==> src/rtl/mem_arbiter_rr_pkg.sv <==
// rtl/mem_arbiter_rr_pkg.sv - shared sizing helpers and parameter range checks for mem_arbiter_rr
package mem_arbiter_rr_pkg;

    localparam int NCORES_MIN = 2;
    localparam int NCORES_MAX = 16;
    localparam int RD_LAT_MIN = 1;
    localparam int RD_LAT_MAX = 4;

    function automatic int clog2(input int n);
        int r;
        r = 0;
        for (int v = n - 1; v > 0; v = v >> 1) begin
            r = r + 1;
        end
        return r;
    endfunction

    // Read tag record: {valid, requester index}
    function automatic int tag_w(input int ncores);
        return 1 + clog2(ncores);
    endfunction

    function automatic bit ncores_ok(input int n);
        return (n >= NCORES_MIN) && (n <= NCORES_MAX);
    endfunction

    function automatic bit rd_lat_ok(input int n);
        return (n >= RD_LAT_MIN) && (n <= RD_LAT_MAX);
    endfunction

endpackage

==> src/rtl/mem_arbiter_rr_rr_picker.sv <==
// rtl/mem_arbiter_rr_rr_picker.sv - combinational round-robin pick starting at ptr
module rr_picker #(
    parameter int N  = 4,
    parameter int IW = 2
) (
    input  logic [N-1:0]  req_i,
    input  logic [IW-1:0] ptr_i,
    output logic [IW-1:0] win_o,
    output logic          any_o
);

    logic [N-1:0] rot;

    // Rotate so ptr sits at bit 0, take the lowest set bit, then map back.
    always_comb begin
        rot   = '0;
        win_o = '0;
        for (int k = 0; k < N; k++) begin
            rot[k] = req_i[(k + int'(ptr_i)) % N];
        end
        for (int k = N - 1; k >= 0; k--) begin
            if (rot[k]) begin
                win_o = IW'((k + int'(ptr_i)) % N);
            end
        end
        any_o = |req_i;
    end

endmodule

==> src/rtl/mem_arbiter_rr.sv <==
// rtl/mem_arbiter_rr.sv - round-robin arbiter sharing one single-port RAM among NCORES requesters
module mem_arbiter_rr
    import mem_arbiter_rr_pkg::*;
#(
    parameter int NCORES   = 4,
    parameter int AW       = 8,
    parameter int DW       = 8,
    parameter int RD_LAT   = 1,
    parameter int LOCK_MAX = 4
) (
    input  logic                 CLK,
    input  logic                 rst_n,
    input  logic [NCORES-1:0]    rden,
    input  logic [NCORES-1:0]    wren,
    input  logic [NCORES-1:0]    lock,
    input  logic [NCORES*AW-1:0] Address,
    input  logic [NCORES*DW-1:0] Din,
    input  logic [DW-1:0]        RAMq,
    output logic [NCORES-1:0]    acq,
    output logic [NCORES*DW-1:0] Dq,
    output logic [NCORES-1:0]    dvalid,
    output logic [AW-1:0]        RAMAddress,
    output logic [DW-1:0]        RAMDin,
    output logic                 RAMwren,
    output logic                 RAMrden,
    output logic [NCORES-1:0]    conflict
);

    localparam int IW = clog2(NCORES);
    localparam int TW = tag_w(NCORES);
    localparam int CW = clog2(LOCK_MAX) + 1;

    if (!ncores_ok(NCORES)) begin : g_bad_ncores
        $error("mem_arbiter_rr: NCORES out of range");
    end
    if (!rd_lat_ok(RD_LAT)) begin : g_bad_rd_lat
        $error("mem_arbiter_rr: RD_LAT out of range");
    end

    logic [NCORES-1:0] req;
    logic [IW-1:0]     rr_win;
    logic              any_req;
    logic              lock_hold;
    logic              same_owner;
    logic [IW-1:0]     win;
    logic [NCORES-1:0] win_onehot;
    logic [IW-1:0]     ptr_d;
    logic [CW-1:0]     lockcnt_d;

    logic [NCORES-1:0] acq_q;
    logic [IW-1:0]     ptr_q;
    logic [IW-1:0]     owner_q;
    logic [CW-1:0]     lockcnt_q;
    logic [AW-1:0]     ramaddr_q;
    logic [DW-1:0]     ramdin_q;
    logic              ramwren_q;
    logic              ramrden_q;
    logic [NCORES-1:0] conflict_q;
    logic [TW-1:0]     tag_q [RD_LAT];
    logic [DW-1:0]     hold_q [NCORES];

    assign req = rden | wren;

    rr_picker #(
        .N  (NCORES),
        .IW (IW)
    ) u_picker (
        .req_i (req),
        .ptr_i (ptr_q),
        .win_o (rr_win),
        .any_o (any_req)
    );

    always_comb begin
        lock_hold  = acq_q[owner_q] & req[owner_q] & lock[owner_q]
                   & (lockcnt_q < CW'(LOCK_MAX - 1));
        win        = lock_hold ? owner_q : rr_win;
        same_owner = (|acq_q) && (win == owner_q);
        win_onehot = '0;
        win_onehot[win] = 1'b1;
        ptr_d      = (win == IW'(NCORES - 1)) ? '0 : win + 1'b1;
        // An expired lock restarts the count even when the owner wins again.
        lockcnt_d  = (same_owner && (lockcnt_q < CW'(LOCK_MAX - 1))) ? lockcnt_q + 1'b1 : '0;
    end

    always_ff @(posedge CLK or negedge rst_n) begin
        if (!rst_n) begin
            acq_q      <= '0;
            ptr_q      <= '0;
            owner_q    <= '0;
            lockcnt_q  <= '0;
            ramaddr_q  <= '0;
            ramdin_q   <= '0;
            ramwren_q  <= 1'b0;
            ramrden_q  <= 1'b0;
            conflict_q <= '0;
        end else if (any_req) begin
            acq_q     <= win_onehot;
            ptr_q     <= ptr_d;
            owner_q   <= win;
            lockcnt_q <= lockcnt_d;
            ramaddr_q <= Address[int'(win)*AW +: AW];
            ramdin_q  <= Din[int'(win)*DW +: DW];
            ramwren_q <= wren[win];
            ramrden_q <= rden[win] & ~wren[win];
            if (rden[win] & wren[win]) begin
                conflict_q[win] <= 1'b1;
            end
        end else begin
            acq_q     <= '0;
            lockcnt_q <= '0;
            ramwren_q <= 1'b0;
            ramrden_q <= 1'b0;
        end
    end

    // owner_q names the requester whose read is on the RAM bus this cycle.
    always_ff @(posedge CLK or negedge rst_n) begin
        if (!rst_n) begin
            for (int s = 0; s < RD_LAT; s++) begin
                tag_q[s] <= '0;
            end
            for (int i = 0; i < NCORES; i++) begin
                hold_q[i] <= '0;
            end
        end else begin
            tag_q[0] <= {ramrden_q, owner_q};
            for (int s = 1; s < RD_LAT; s++) begin
                tag_q[s] <= tag_q[s-1];
            end
            for (int i = 0; i < NCORES; i++) begin
                if (dvalid[i]) begin
                    hold_q[i] <= RAMq;
                end
            end
        end
    end

    always_comb begin
        dvalid = '0;
        if (tag_q[RD_LAT-1][TW-1]) begin
            dvalid[tag_q[RD_LAT-1][IW-1:0]] = 1'b1;
        end
    end

    for (genvar i = 0; i < NCORES; i++) begin : g_dq
        assign Dq[i*DW +: DW] = dvalid[i] ? RAMq : hold_q[i];
    end

    assign acq        = acq_q;
    assign RAMAddress = ramaddr_q;
    assign RAMDin     = ramdin_q;
    assign RAMwren    = ramwren_q;
    assign RAMrden    = ramrden_q;
    assign conflict   = conflict_q;

endmodule

==> config.mk <==
export PLATFORM = ihp-sg13g2
export DESIGN_NAME = mem_arbiter_rr
export DESIGN_NICKNAME = d
export VERILOG_FILES = /design/src/rtl/mem_arbiter_rr_pkg.sv /design/src/rtl/mem_arbiter_rr_rr_picker.sv /design/src/rtl/mem_arbiter_rr.sv
export SDC_FILE = /design/constraint.sdc
export NUM_CORES = 1
export LEC_CHECK = 0
export BUFFER_PORTS_ARGS = -buffer_cell sg13g2_buf_4
export CAP_MARGIN = 15
export CELL_PAD_IN_SITES_DETAIL_PLACEMENT = 1
export CELL_PAD_IN_SITES_GLOBAL_PLACEMENT = 2
export CORE_ASPECT_RATIO = 1.2
export CORE_MARGIN = 22
export CORE_UTILIZATION = 30
export CTS_BUF_LIST = sg13g2_buf_4
export DETAILED_ROUTE_END_ITERATION = 12
export PLACE_DENSITY = 0.77
export SYNTH_ARGS = -nofsm -noshare
export SYNTH_HDL_FRONTEND = slang
export SYNTH_HIERARCHICAL = 1
export SYNTH_SLANG_ARGS = --single-unit
==> constraint.sdc <==
create_clock -name CLK -period 1.7 [get_ports CLK]
set_input_delay 0.085 -clock CLK [delete_from_list [all_inputs] [get_ports CLK]]
set_output_delay 0.085 -clock CLK [all_outputs]
set_load 0.01 [all_outputs]
Yosys cells after proc, flatten, opt, wreduce, memory -nomap -nowiden
Index checks and enable logic that the tools add are counted.
{"block": "word_totals", "regBits": 68, "input_bits": 86, "out_inout_bits": 62, "wordCells": 95}
{"block": "op_classes", "add_sub_neg": 5, "order_cmp": 10, "eq_ne": 2, "shift": 2, "n_mux": 41, "bitwise_logic": 11, "n_reduce_logical": 10}
{"cell": "$shiftx 32x6->8", "count": 2}
{"cell": "$mux 8", "count": 4}
{"cell": "$bmux 1 s2", "count": 9}
{"cell": "$mux 1", "count": 16}
{"cell": "$lt 2x3->1 const B", "count": 4}
{"cell": "$lt 3x4->1 const B", "count": 3}
{"cell": "$mux 2", "count": 6}
{"cell": "$mux 4", "count": 2}
{"cell": "$or 4x4->4", "count": 2}
{"cell": "$reduce_or 4->1", "count": 2}
{"cell": "$mux 3", "count": 2}
{"cell": "$reduce_or 2->1", "count": 3}
{"cell": "$and 1x1->1", "count": 5}
{"cell": "$add 2x2->2 const A", "count": 2}
{"cell": "$demux 1 s2", "count": 2}
{"cell": "$ge 2x1->1 const B", "count": 2}
{"cell": "$logic_and 1x1->1", "count": 4}
{"cell": "$add 3x1->3 const B", "count": 1}
{"cell": "$and 1x1->1 const A", "count": 3}
{"cell": "$lt 3x2->1 const B", "count": 1}
{"cell": "$add 1x2->2 const A", "count": 1}
{"cell": "$add 2x1->2 const B", "count": 1}
{"cell": "$eq 2x2->1", "count": 1}
{"cell": "$eq 2x2->1 const B", "count": 1}
{"cell": "2 further kinds", "count": 2}

Logic depth before layout (Yosys ltp)
Gate-level depths: netlist (run 1).
{"block": "depth", "ltp_word": 16, "ltp_mapped": 13, "ltp_nobuf": 11}

Hierarchy
Netlist (run 1), hierarchy kept.
{"module": "mem_arbiter_rr", "n_inst": 1, "cells_each": 210, "area_per_inst_um2": 5697.2, "seq_area_each_um2": 3282.2}
{"module": "rr_picker", "n_inst": 1, "cells_each": 14, "area_per_inst_um2": 132.5, "seq_area_each_um2": 0.0}

Worst setup path after synthesis (run 1)
Ideal clock, no wire load.
{"block": "synth_path", "path_kind": "in2reg", "from": "in wren[0]", "to": "reg ramaddr_q[0], in the netlist RAMAddress[0]", "setup_time_ns": 0.122, "t_arrival_ns": 1.401, "t_required_ns": 1.578, "slack_ns": 0.177, "stages": 13, "n_path_buf": 2, "cell_sequence": "or2_1 -> a21oi_1 -> o21ai_1 -> a21oi_1 -> inv_1 -> mux2_1 -> o21ai_1 -> a22oi_1 -> buf_8 -> inv_2 -> buf_8 -> mux4_1 -> mux2_1"}
{"block": "synth_via", "elab_chain_len": 10, "word_cells_on_any_way": 24, "cone_classes": "shift (1); mux (18); bitwise (4); reduce/logical (1)"}
{"item": "from (decl)", "line": "mem_arbiter_rr.sv:14", "source": "input logic [NCORES-1:0] wren,"}
{"item": "$or 4x4->4 (*)", "line": "mem_arbiter_rr.sv:62", "source": "assign req = rden | wren;"}
{"item": "$bmux 1 s2", "line": "mem_arbiter_rr_rr_picker.sv:19", "source": "rot[k] = req_i[(k + int'(ptr_i)) % N];"}
{"item": "$mux 1 (implied by the code) (2 in a row)", "line": "mem_arbiter_rr_rr_picker.sv:19"}
{"item": "$mux 2 (3 in a row)", "line": "mem_arbiter_rr_rr_picker.sv:22", "source": "if (rot[k]) begin"}
{"item": "$mux 2 (*)", "line": "mem_arbiter_rr_rr_picker.sv:22"}
{"item": "via rr_win[1]", "line": "mem_arbiter_rr.sv:41", "source": "logic [IW-1:0] rr_win;"}
{"item": "$mux 2 (*)", "line": "mem_arbiter_rr.sv:77", "source": "win = lock_hold ? owner_q : rr_win;"}
{"item": "$shiftx 32x6->8 (*)", "line": "mem_arbiter_rr.sv:102", "source": "ramaddr_q <= Address[int'(win)*AW +: AW];"}
{"item": "to (signal assigned)", "line": "mem_arbiter_rr.sv:102"}
{"item": "to (decl)", "line": "mem_arbiter_rr.sv:54", "source": "logic [AW-1:0] ramaddr_q;"}
The timed path passes the listed nets; every way through them passes the cells marked *. The select of a mux whose other input is x is not followed.
A chain may end at the register's enable or synchronous reset.

Worst setup path in the final report (run 1)
{"block": "layout_path", "from": "reg owner_q[0]", "to": "reg ramaddr_q[5], in the netlist RAMAddress[5]"}
{"block": "layout_via", "elab_chain_len": 7, "word_cells_on_any_way": 11, "cone_classes": "shift (1); mux (7); bitwise (3)"}
{"item": "from (decl)", "line": "mem_arbiter_rr.sv:52", "source": "logic [IW-1:0] owner_q;"}
{"item": "from (signal assigned)", "line": "mem_arbiter_rr.sv:100", "source": "owner_q <= win;"}
{"item": "$bmux 1 s2", "line": "mem_arbiter_rr.sv:75", "source": "lock_hold = acq_q[owner_q] & req[owner_q] & lock[owner_q]"}
{"item": "$mux 1 (implied by the code)", "line": "mem_arbiter_rr.sv:75"}
{"item": "$and 1x1->1 (2 in a row)", "line": "mem_arbiter_rr.sv:75"}
{"item": "$and 1x1->1", "line": "mem_arbiter_rr.sv:76", "source": "& (lockcnt_q < CW'(LOCK_MAX - 1));"}
{"item": "$mux 2 (*)", "line": "mem_arbiter_rr.sv:77"}
{"item": "$shiftx 32x6->8 (*)", "line": "mem_arbiter_rr.sv:102"}
Every way passes the cells marked *; elsewhere a longest branch is shown, timed or not. The select of a mux whose other input is x is not followed.

==> metrics.cfg, run 1 <==
[synthesis]
synth_top_area_share_pct=56.30
yosysUniqueCellTypes=32
netlist_instances=224
synth_top_area_cell=dfrbpq_1
yosysSeqAreaShare_pct=56.30
synth.area.top_cells=dfrbpq_1, mux2_1, mux4_1
syn_area_um2=5830
synthesis.area_per_instance_um2=26.03
synth_nets=310
synth.ff_latch_count=67
ys_warn_count=4
synthFlopType=dfrbpq_1

[sta]
number_of_max_fanout_violations_in_the_final_report=1
timing.setup.tns_ns=0
slew_violations=0
fmax_ghz=0.6224
grt_setup_unrepaired=false
period_minus_slack_ns=1.607
worst_slack_ns=0.09334
finalHoldViolations=0
timing.clock.skew_ns=0.006922
slew_at_the_pin_closest_to_its_max_slew_limit_ns=0.5292
setup-violations-final=0
final_min_period_over_clock_period_pct=94.51
slew-limit-headroom_pct=78.90

[worst_setup_path]
crit_cells=8
reg2reg_slack_ns=0.09
worst-path-buf-inv=2
timing.critical_path.from=owner_q[0]$_DFFE_PN0P_
critical_path.top_delay_family=multiplexers
worst_r2r_end=RAMAddress[5]$_DFFE_PN0P_
worstSetupPathType=flop to flop
end_kind=flop
start_kind=flop
critical_path_peak_fanout=6
critical_path.max_stage_delay_ns=0.26
critical_path_capture_point=RAMAddress[5]$_DFFE_PN0P_
crit_path_cell_trace=inv_1, and4_1, or3_1, and3_1, mux2_2, buf_1, mux4_1, mux2_1
rr_startpoint=owner_q[0]$_DFFE_PN0P_
worst-endpoint-arrival_ns=1.78
reg2reg_depth=8
cpMaxStageDelayCell=mux4_1
crit_required_ns=1.87

[pwr]
p_sw_share_pct=25.02
power-per-cell-area_nw_per_um2=893.2
switching_power_w=0.001919
power.share.sequential_pct=44.4
power.clock.fraction_pct=10.2
peakVddDrop_mv=14.58
p_total_w=0.007670
internal_cell_power_w=0.005751
p_leak_nw=697.5
pwr-share-comb_pct=45.4

[grt]
aggregate_global_route_resource_usage_pct=6.510
grt_pass1_vias=2808
grt_overflow_total=0
antenna_violations_before_repair=0
maximum_number_of_pins_on_one_net_before_global_route_repair=17
global_route_wire_length_before_repair_mm=23.26

[cts]
clock_tree.htree_level_count=4
clock_transition_at_path_regs_ns=0.04
cts_root_buf=buf_4
cts_buffer_depth=2
cts_tree=done
clk-insertion-delay-late_ns=0.29
clock_sinks=67
tritoncts.num_buffers=17

[floorplanning]
top_level_ports=148
chip_height_um=196.7
tapCellCount=0
initial_utilization_pct=30.43
die_w_um=171.3
std_cell_rows=40
floorplan_die_area_um2=33690
core-area_um2=19160

[final_layout]
final_core_util_pct=44.82
most_common_library_cell_in_the_layout_ignoring_fill_and_taps=buf_4
ratio_of_cells_with_drive_above_1_in_the_final_layout_pct=40.50
filler_cell_count=1245
final_cell_mix=buf_4, dfrbpq_1, mux2_1
area_growth_pct=47.31
area_of_all_sequential_standard_cells_um2=3282
total_non_filler_cell_area_in_the_finished_layout_um2=8588
multi_input_area_um2=2286
antennaDiodeCount=0
final_net_count=512

[placed_design]
gp_congestion=0.5580
hpwl_detailed_mm=13.16
io_buffer_count=147
detailedPlace.worstSlack_ns=-0.02281
dpl-instance-area_um2=8080

[route]
detail-route-antenna-nets=0
drtIter0Drc=60
drt_first_pass_iters=6
drc=0
num_vias=2514
routed_wl_mm=15.88
wl_cell_um=36.33
route.metal4.wl_um=172
routed-wl-metal3_mm=7.099
avgViaCountPerCell=5.753
metal2_length_mm=8.606

[hold_path]
hold_start=RAMq[2]
worst_hold_path_type=input port to flop

[flow_run]
cap_viol_max_count=0

[status]
failed_checks=max-fanout violations
outcome=complete, but fails checks

logic make-up (layout without fill, tap and decap cells):
family / after synthesis / count (layout) / share of synthesized area (%)
AO/OA/AOI/OAI: 17 / 17 / 3.081
AND/OR/NAND/NOR: 48 / 48 / 7.968
multiplexers: 69 / 69 / 27.67
flip-flops: 67 / 67 / 56.30
buffers and inverters: 21 / 234 / 4.482
XOR/XNOR: 2 / 2 / 0.4980
power by group through the flow:
stage | clock network, W | logic [W] | registers [W]
2_1_floorplan | 0 | 0.00208 | 0.00343
3_3_place_gp | 0 | 0.00343 | 0.00342
3_5_place_dp | 0 | 0.00346 | 0.00344
4_1_cts | 0.000812 | 0.00349 | 0.00342
5_1_grt | 0.000884 | 0.00375 | 0.00346
6_report | 0.000779 | 0.00348 | 0.00341
layout make-up:
class	instances	area share (%)
clock buffer	17	2.873
clock inverter	13	0.8240
timing repair buffer	194	30.76
sequential	67	38.22
inverter	10	0.6972
multi-input combinational	136	26.62
cell usage after synthesis (3+ instances only):
| cell type | number |
|---|---|
| dfrbpq_1 | 67 |
| mux2_1 | 50 |
| mux4_1 | 18 |
| inv_1 | 9 |
| nor2_1 | 8 |
| a21oi_1 | 7 |
| nand2b_1 | 7 |
| and2_1 | 6 |
| buf_1 | 6 |
| a21o_1 | 5 |
| nand2_1 | 5 |
| or2_1 | 4 |
| buf_8 | 3 |
| nand4_1 | 3 |
| nor2b_1 | 3 |
| o21ai_1 | 3 |
metrics by stage:
step	hold slack, ns	cells
final	0.02918	437
after CTS	0.01052	427
after floorplan	0.1820	224
after global placement	0.2074	394
after detailed placement	0.2126	394
after global routing	0.0007596	437
registers in the layout, indices dropped and copies added, names as in the netlist:
register    count
lockcnt_q       2
acq             4
RAMAddress      8
owner_q         2
tag_q           3
RAMwren         1
ptr_q           2
RAMrden         1
hold_q         32
conflict        4
RAMDin          8
metal layers:
layer   GRT usage, %  vias to the layer above  part of all wire [%]
Metal1             -                     1305                     -
Metal2         16.41                     1187                    54
Metal3         10.27                       22                    45
Metal4             0                        0                   1.1
Metal5             0                        -                     0
worst min-delay path by stage:
stage,cells past startpoint,end,slack (ns)
2_1_floorplan,0,RAMAddress[0]$_DFFE_PN0P_,0.18
3_3_place_gp,0,tag_q[2]$_DFF_PN0_,0.21
3_5_place_dp,0,tag_q[2]$_DFF_PN0_,0.21
4_1_cts,2,hold_q[5]$_DFF_PN0_,0.01
5_1_grt,2,hold_q[10]$_DFF_PN0_,0.0008
6_report,2,hold_q[18]$_DFF_PN0_,0.03
repair_timing:
item | 4_1_cts | 5_1_grt
resized for setup | 0 | 2
endpoints found under the hold margin | 2 | 17
hold buffers | 3 | 6
setup buffers | 0 | 4
setup endpoints to repair | 0 | 17
Power figures use the tool's default switching activity.
==> inputs of run 2 (changes only) <==
--- a/config.mk
+++ b/config.mk
@@ -14,7 +14,7 @@
 export CORE_UTILIZATION = 30
 export CTS_BUF_LIST = sg13g2_buf_4
 export DETAILED_ROUTE_END_ITERATION = 12
-export PLACE_DENSITY = 0.77
+export PLACE_DENSITY = 0.8
 export SYNTH_ARGS = -nofsm -noshare
 export SYNTH_HDL_FRONTEND = slang
 export SYNTH_HIERARCHICAL = 1
==> constraint.sdc (replaced) <==
create_clock -name CLK -period 1.4 [get_ports CLK]
set_input_delay 0.07 -clock CLK [delete_from_list [all_inputs] [get_ports CLK]]
set_output_delay 0.07 -clock CLK [all_outputs]
set_load 0.01 [all_outputs]
==> metrics.cfg, run 2 (synthesis results as in run 1) <==
[sta]
finalHoldViolations=0
period_minus_slack_ns=1.440
final_min_period_over_clock_period_pct=102.9
number_of_max_fanout_violations_in_the_final_report=1
worst_slack_ns=-0.04030
slew-limit-headroom_pct=90.56
timing.setup.tns_ns=-0.3509
grt_setup_unrepaired=true
setup-violations-final=17
slew_violations=0
fmax_ghz=0.6943
slew_at_the_pin_closest_to_its_max_slew_limit_ns=0.2366
timing.clock.skew_ns=0.006963
timing.hold.ws_ns=0.03094

[floorplanning]
tapCellCount=0
core-area_um2=19160
floorplan_die_area_um2=33690
die_w_um=171.3
initial_utilization_pct=30.43
std_cell_rows=40
chip_height_um=196.7
top_level_ports=148

[cts]
cts_buffer_depth=2
clock_transition_at_path_regs_ns=0.05
tritoncts.num_buffers=17
clk-insertion-delay-late_ns=0.28
cts_root_buf=buf_4
clock_tree.htree_level_count=4
clock_sinks=67
cts_tree=done

[route]
detail-route-antenna-nets=0
wl_cell_um=34.46
drt_first_pass_iters=4
drtIter0Drc=83
routed-wl-metal3_mm=7.510
metal2_length_mm=8.852
routed_wl_mm=16.47
route.metal4.wl_um=107
drc=0
num_vias=2629
avgViaCountPerCell=5.500

[grt]
antenna_violations_before_repair=0
grt_pass1_vias=2942
global_route_wire_length_before_repair_mm=23.72
grt_overflow_total=0
aggregate_global_route_resource_usage_pct=6.571
maximum_number_of_pins_on_one_net_before_global_route_repair=17

[pwr]
pwr-share-comb_pct=49.8
peakVddDrop_mv=13.99
power-per-cell-area_nw_per_um2=1110
power.share.sequential_pct=40.8
p_leak_nw=671.8
power.clock.fraction_pct=9.4
p_sw_share_pct=25.04
switching_power_w=0.002542
internal_cell_power_w=0.007607

[final_layout]
ratio_of_cells_with_drive_above_1_in_the_final_layout_pct=43.51
final_cell_mix=buf_4, dfrbpq_1, buf_1
antennaDiodeCount=0
most_common_library_cell_in_the_layout_ignoring_fill_and_taps=buf_4
final_net_count=553
area_growth_pct=56.89
filler_cell_count=1213
final_cell_count_no_fill=478
multi_input_area_um2=2324
largest_register_ffs=32
registers.top_by_ff_count=hold_q
area_of_all_sequential_standard_cells_um2=3288

[placed_design]
io_buffer_count=147
placedCellCount=418
gp_congestion=0.5676
hpwl_detailed_mm=13.65

[worst_setup_path]
crit_required_ns=1.57
end_kind=flop
reg2reg_depth=11
start_kind=flop
critical_path.max_stage_delay_ns=0.22
crit_path_cell_trace=a21oi_2, o21ai_1, a21oi_2, inv_2, mux2_1, o21ai_1, a22oi_1, buf_8, buf_8, mux4_1, mux2_1
worst-endpoint-arrival_ns=1.61
critical_path_peak_fanout=6
worstSetupPathType=flop to flop
cpMaxStageDelayCell=mux4_1

[hold_path]
worst_hold_path_type=input port to flop
hold_path_depth=2

[flow_run]
cap_viol_max_count=0

[status]
outcome=complete, but fails checks
failed_checks=max-fanout violations, negative setup slack

## run 2: changes by cell type in the layout (fill, tap and decap cells not counted), sizes merged
cell,before,now
dlygate4sd3,9,7
buf,202,245
## run 2: metrics by stage
step / setup slack [ns] / utilization, % / instance area [um^2] / power (W)
final: -0.04030 / 47.74 / 9146 / 0.01015
after global routing: -0.1514 / 47.74 / 9146 / 0.01064
after CTS: -0.04663 / 46.41 / 8892 / 0.009991
after detailed placement: -0.1586 / 43.62 / 8357 / 0.008719
after global placement: -0.1498 / 43.62 / 8357 / 0.008634
after floorplan: 0.004347 / - / 5868 / 0.006753
## run 2: cell type report
type	count	area share (%)
multi-input cells	136	25.41
inverters	10	0.7737
repair buffers	235	34.40
clock inverters	13	0.7737
clock buffers	17	2.698
flip-flops and latches	67	35.95
## run 2: worst paths after layout
check / from / end / slack (ns)
worst max-delay path: ptr_q[1]$_DFFE_PN0P_ / RAMAddress[6]$_DFFE_PN0P_ / -0.04
worst min register to register: RAMrden$_DFF_PN0_ / tag_q[2]$_DFF_PN0_ / 0.21
max in group asynchronous: rst_n / RAMAddress[0]$_DFFE_PN0P_ / 0.59
worst max register to register: ptr_q[1]$_DFFE_PN0P_ / RAMAddress[6]$_DFFE_PN0P_ / -0.04
min in group asynchronous: rst_n / hold_q[16]$_DFF_PN0_ / 0.37
worst min-delay path: RAMq[6] / hold_q[6]$_DFF_PN0_ / 0.03
## run 2: routing by layer
metal   up-vias  part of all wire [%]  track usage [%]
Metal5        -                     0                0
Metal2     1219                    54            16.15
Metal1     1389                     -                -
Metal3       21                    46            10.69
Metal4        0                  0.65                0
## run 2: what timing repair did
action / CTS / global route
setup buffers: 13 / 11
hold endpoints to repair: 4 / 10
resized for setup: 22 / 10
endpoints found under the setup margin: 26 / 41
hold buffers: 1 / 6
pin swaps: 6 / 12
## run 2: power groups by stage
stage	registers, W	logic [W]	clock network, W
final	0.00414	0.00506	0.000956
after detailed placement	0.00417	0.00455	0
after global routing	0.00420	0.00538	0.00107
after global placement	0.00414	0.00449	0
after CTS	0.00415	0.00486	0.000987
after floorplan	0.00416	0.00259	0
## run 2: worst max-delay path, delay by kind of cell (launching register included)
family	cells	cell delay [ns]
buffers and inverters	3	0.26
DFF	1	0.20
muxes	3	0.44
AOI/OAI and AO/OA	5	0.42
==> inputs of run 3 (changes only) <==
--- a/config.mk
+++ b/config.mk
@@ -7,14 +7,12 @@
 export LEC_CHECK = 0
 export BUFFER_PORTS_ARGS = -buffer_cell sg13g2_buf_4
 export CAP_MARGIN = 15
-export CELL_PAD_IN_SITES_DETAIL_PLACEMENT = 1
-export CELL_PAD_IN_SITES_GLOBAL_PLACEMENT = 2
 export CORE_ASPECT_RATIO = 1.2
-export CORE_MARGIN = 22
 export CORE_UTILIZATION = 30
 export CTS_BUF_LIST = sg13g2_buf_4
 export DETAILED_ROUTE_END_ITERATION = 12
-export PLACE_DENSITY = 0.8
+export HOLD_SLACK_MARGIN = 0.08
+export PLACE_DENSITY = 0.59
 export SYNTH_ARGS = -nofsm -noshare
 export SYNTH_HDL_FRONTEND = slang
 export SYNTH_HIERARCHICAL = 1
==> metrics.cfg, run 3 (synthesis results as in run 1) <==
[grt]
aggregate_global_route_resource_usage_pct=6.758
grt_pass1_vias=2962
grt_overflow_total=0
maximum_number_of_pins_on_one_net_before_global_route_repair=17
global_route_wire_length_before_repair_mm=22.66
antenna_violations_before_repair=0

[worst_setup_path]
end_kind=flop
crit_required_ns=1.57
rr_startpoint=ptr_q[0]$_DFFE_PN0P_
worst_r2r_end=RAMrden$_DFF_PN0_
reg2reg_slack_ns=-0.07
start_kind=flop
worstSetupPathType=flop to flop
worst-endpoint-arrival_ns=1.64
reg2reg_depth=12
critical_path_peak_fanout=5

[placed_design]
io_buffer_count=147
detailedPlace.worstSlack_ns=-0.1464
dpl-instance-area_um2=8417
gp_congestion=0.5489
hpwl_detailed_mm=12.11

[sta]
number_of_max_fanout_violations_in_the_final_report=1
fmax_ghz=0.6794
final_min_period_over_clock_period_pct=105.1
slew-limit-headroom_pct=90.63
grt_setup_unrepaired=true
slew_at_the_pin_closest_to_its_max_slew_limit_ns=0.2350
timing.hold.ws_ns=0.1284
slew_violations=0
setup-violations-final=25
finalHoldViolations=0
worst_slack_ns=-0.07191
period_minus_slack_ns=1.472
timing.clock.skew_ns=0.01562

[hold_path]
hold_path_depth=4
hold_start=rden[3]
worst_hold_path_type=input port to flop
worst_hold_path.endpoint=conflict[3]$_DFFE_PN0P_

[pwr]
power.share.sequential_pct=41.7
power.clock.fraction_pct=9.6
power-per-cell-area_nw_per_um2=1080
internal_cell_power_w=0.007532
switching_power_w=0.002426
peakVddDrop_mv=13.14
p_sw_share_pct=24.36
p_leak_nw=707.0
pwr-share-comb_pct=48.8

[cts]
clk-insertion-delay-late_ns=0.29
clock_transition_at_path_regs_ns=0.05
tritoncts.num_buffers=17
clock_sinks=67
cts_buffer_depth=2
cts_tree=done
clock_tree.htree_level_count=4
cts_root_buf=buf_4

[floorplanning]
top_level_ports=148
core-area_um2=19160
initial_utilization_pct=30.43
tapCellCount=0
chip_height_um=187.7
floorplan_die_area_um2=30460
die_w_um=162.3
std_cell_rows=40

[final_layout]
total_non_filler_cell_area_in_the_finished_layout_um2=9219
area_growth_pct=58.14
filler_cell_count=1085
registers.top_by_ff_count=hold_q
final_cell_mix=buf_4, dfrbpq_1, buf_1
antennaDiodeCount=0
most_common_library_cell_in_the_layout_ignoring_fill_and_taps=buf_4
final_net_count=558
largest_register_ffs=32
ratio_of_cells_with_drive_above_1_in_the_final_layout_pct=43.48

[route]
detail-route-antenna-nets=0
drc=0
drtIter0Drc=88
routed_wl_mm=15.02
wl_cell_um=31.10
num_vias=2617
drt_first_pass_iters=4
avgViaCountPerCell=5.418

[flow_run]
cap_viol_max_count=0

[status]
failed_checks=max-fanout violations, negative setup slack
outcome=complete, but fails checks

[run 3: worst max-delay path: stages, from the launching register on]
cell	delay [ns]
dfrbpq_2	0.20
nand2b_1	0.12
a21oi_2	0.09
a21oi_2	0.05
buf_1	0.09
buf_1	0.07
buf_1	0.06
a22oi_1	0.11
buf_8	0.12
buf_2	0.09
buf_8	0.07
mux4_1	0.22
nor2_2	0.05
[run 3: how the worst max path moves through the flow]
stage / start / end
6_report: ptr_q[0]$_DFFE_PN0P_ / RAMrden$_DFF_PN0_
5_1_grt: ptr_q[0]$_DFFE_PN0P_ / RAMAddress[7]$_DFFE_PN0P_
4_1_cts: ptr_q[1]$_DFFE_PN0P_ / RAMwren$_DFF_PN0_
3_5_place_dp: wren[1] / RAMDin[5]$_DFFE_PN0P_
3_3_place_gp: wren[0] / conflict[2]$_DFFE_PN0P_
2_1_floorplan: wren[0] / RAMAddress[0]$_DFFE_PN0P_
[run 3: metal layers]
| layer | GRT usage, % | vias to the layer above | wire length [um] |
|---|---|---|---|
| Metal5 | 0 | - | 0 |
| Metal4 | 0 | 0 | 238 |
| Metal3 | 11.00 | 37 | 6760 |
| Metal2 | 16.58 | 1180 | 8021 |
| Metal1 | - | 1400 | - |
[run 3: metrics by stage]
stage	cells	power (W)	TNS, ns	utilization [%]
global placement	426	0.008622	-1.661	43.93
finish	483	0.009958	-1.147	48.12
floorplan	224	0.006753	0	-
CTS	472	0.009827	-0.3471	47.10
detailed placement	426	0.008651	-2.956	43.93
global route	483	0.01050	-4.063	48.12
[run 3: area by class of cell]
class                           instances  area (um^2)  area share, %
Sequential cell                        67         3288          35.66
Timing Repair Buffer                  240         3224          34.97
Multi-Input combinational cell        136         2319          25.15
Clock buffer                           17        246.8          2.677
Clock inverter                         13        70.76         0.7676
Inverter                               10        70.76         0.7676
[run 3: power by group through the flow]
| stage | Clock, W | Sequential (W) | Combinational [W] |
|---|---|---|---|
| floorplan | 0 | 0.00416 | 0.00259 |
| global placement | 0 | 0.00416 | 0.00446 |
| detailed placement | 0 | 0.00417 | 0.00448 |
| CTS | 0.000991 | 0.00416 | 0.00468 |
| global route | 0.00107 | 0.00422 | 0.00521 |
| finish | 0.000954 | 0.00415 | 0.00485 |
[run 3: repair_timing]
item                                    in CTS  in global routing
endpoints found under the setup margin      27                 47
endpoints found under the hold margin       37                  1
hold buffers                                11                  1
resized for setup                           15                 15
pin swaps                                    6                  9
setup buffers                                5                 10
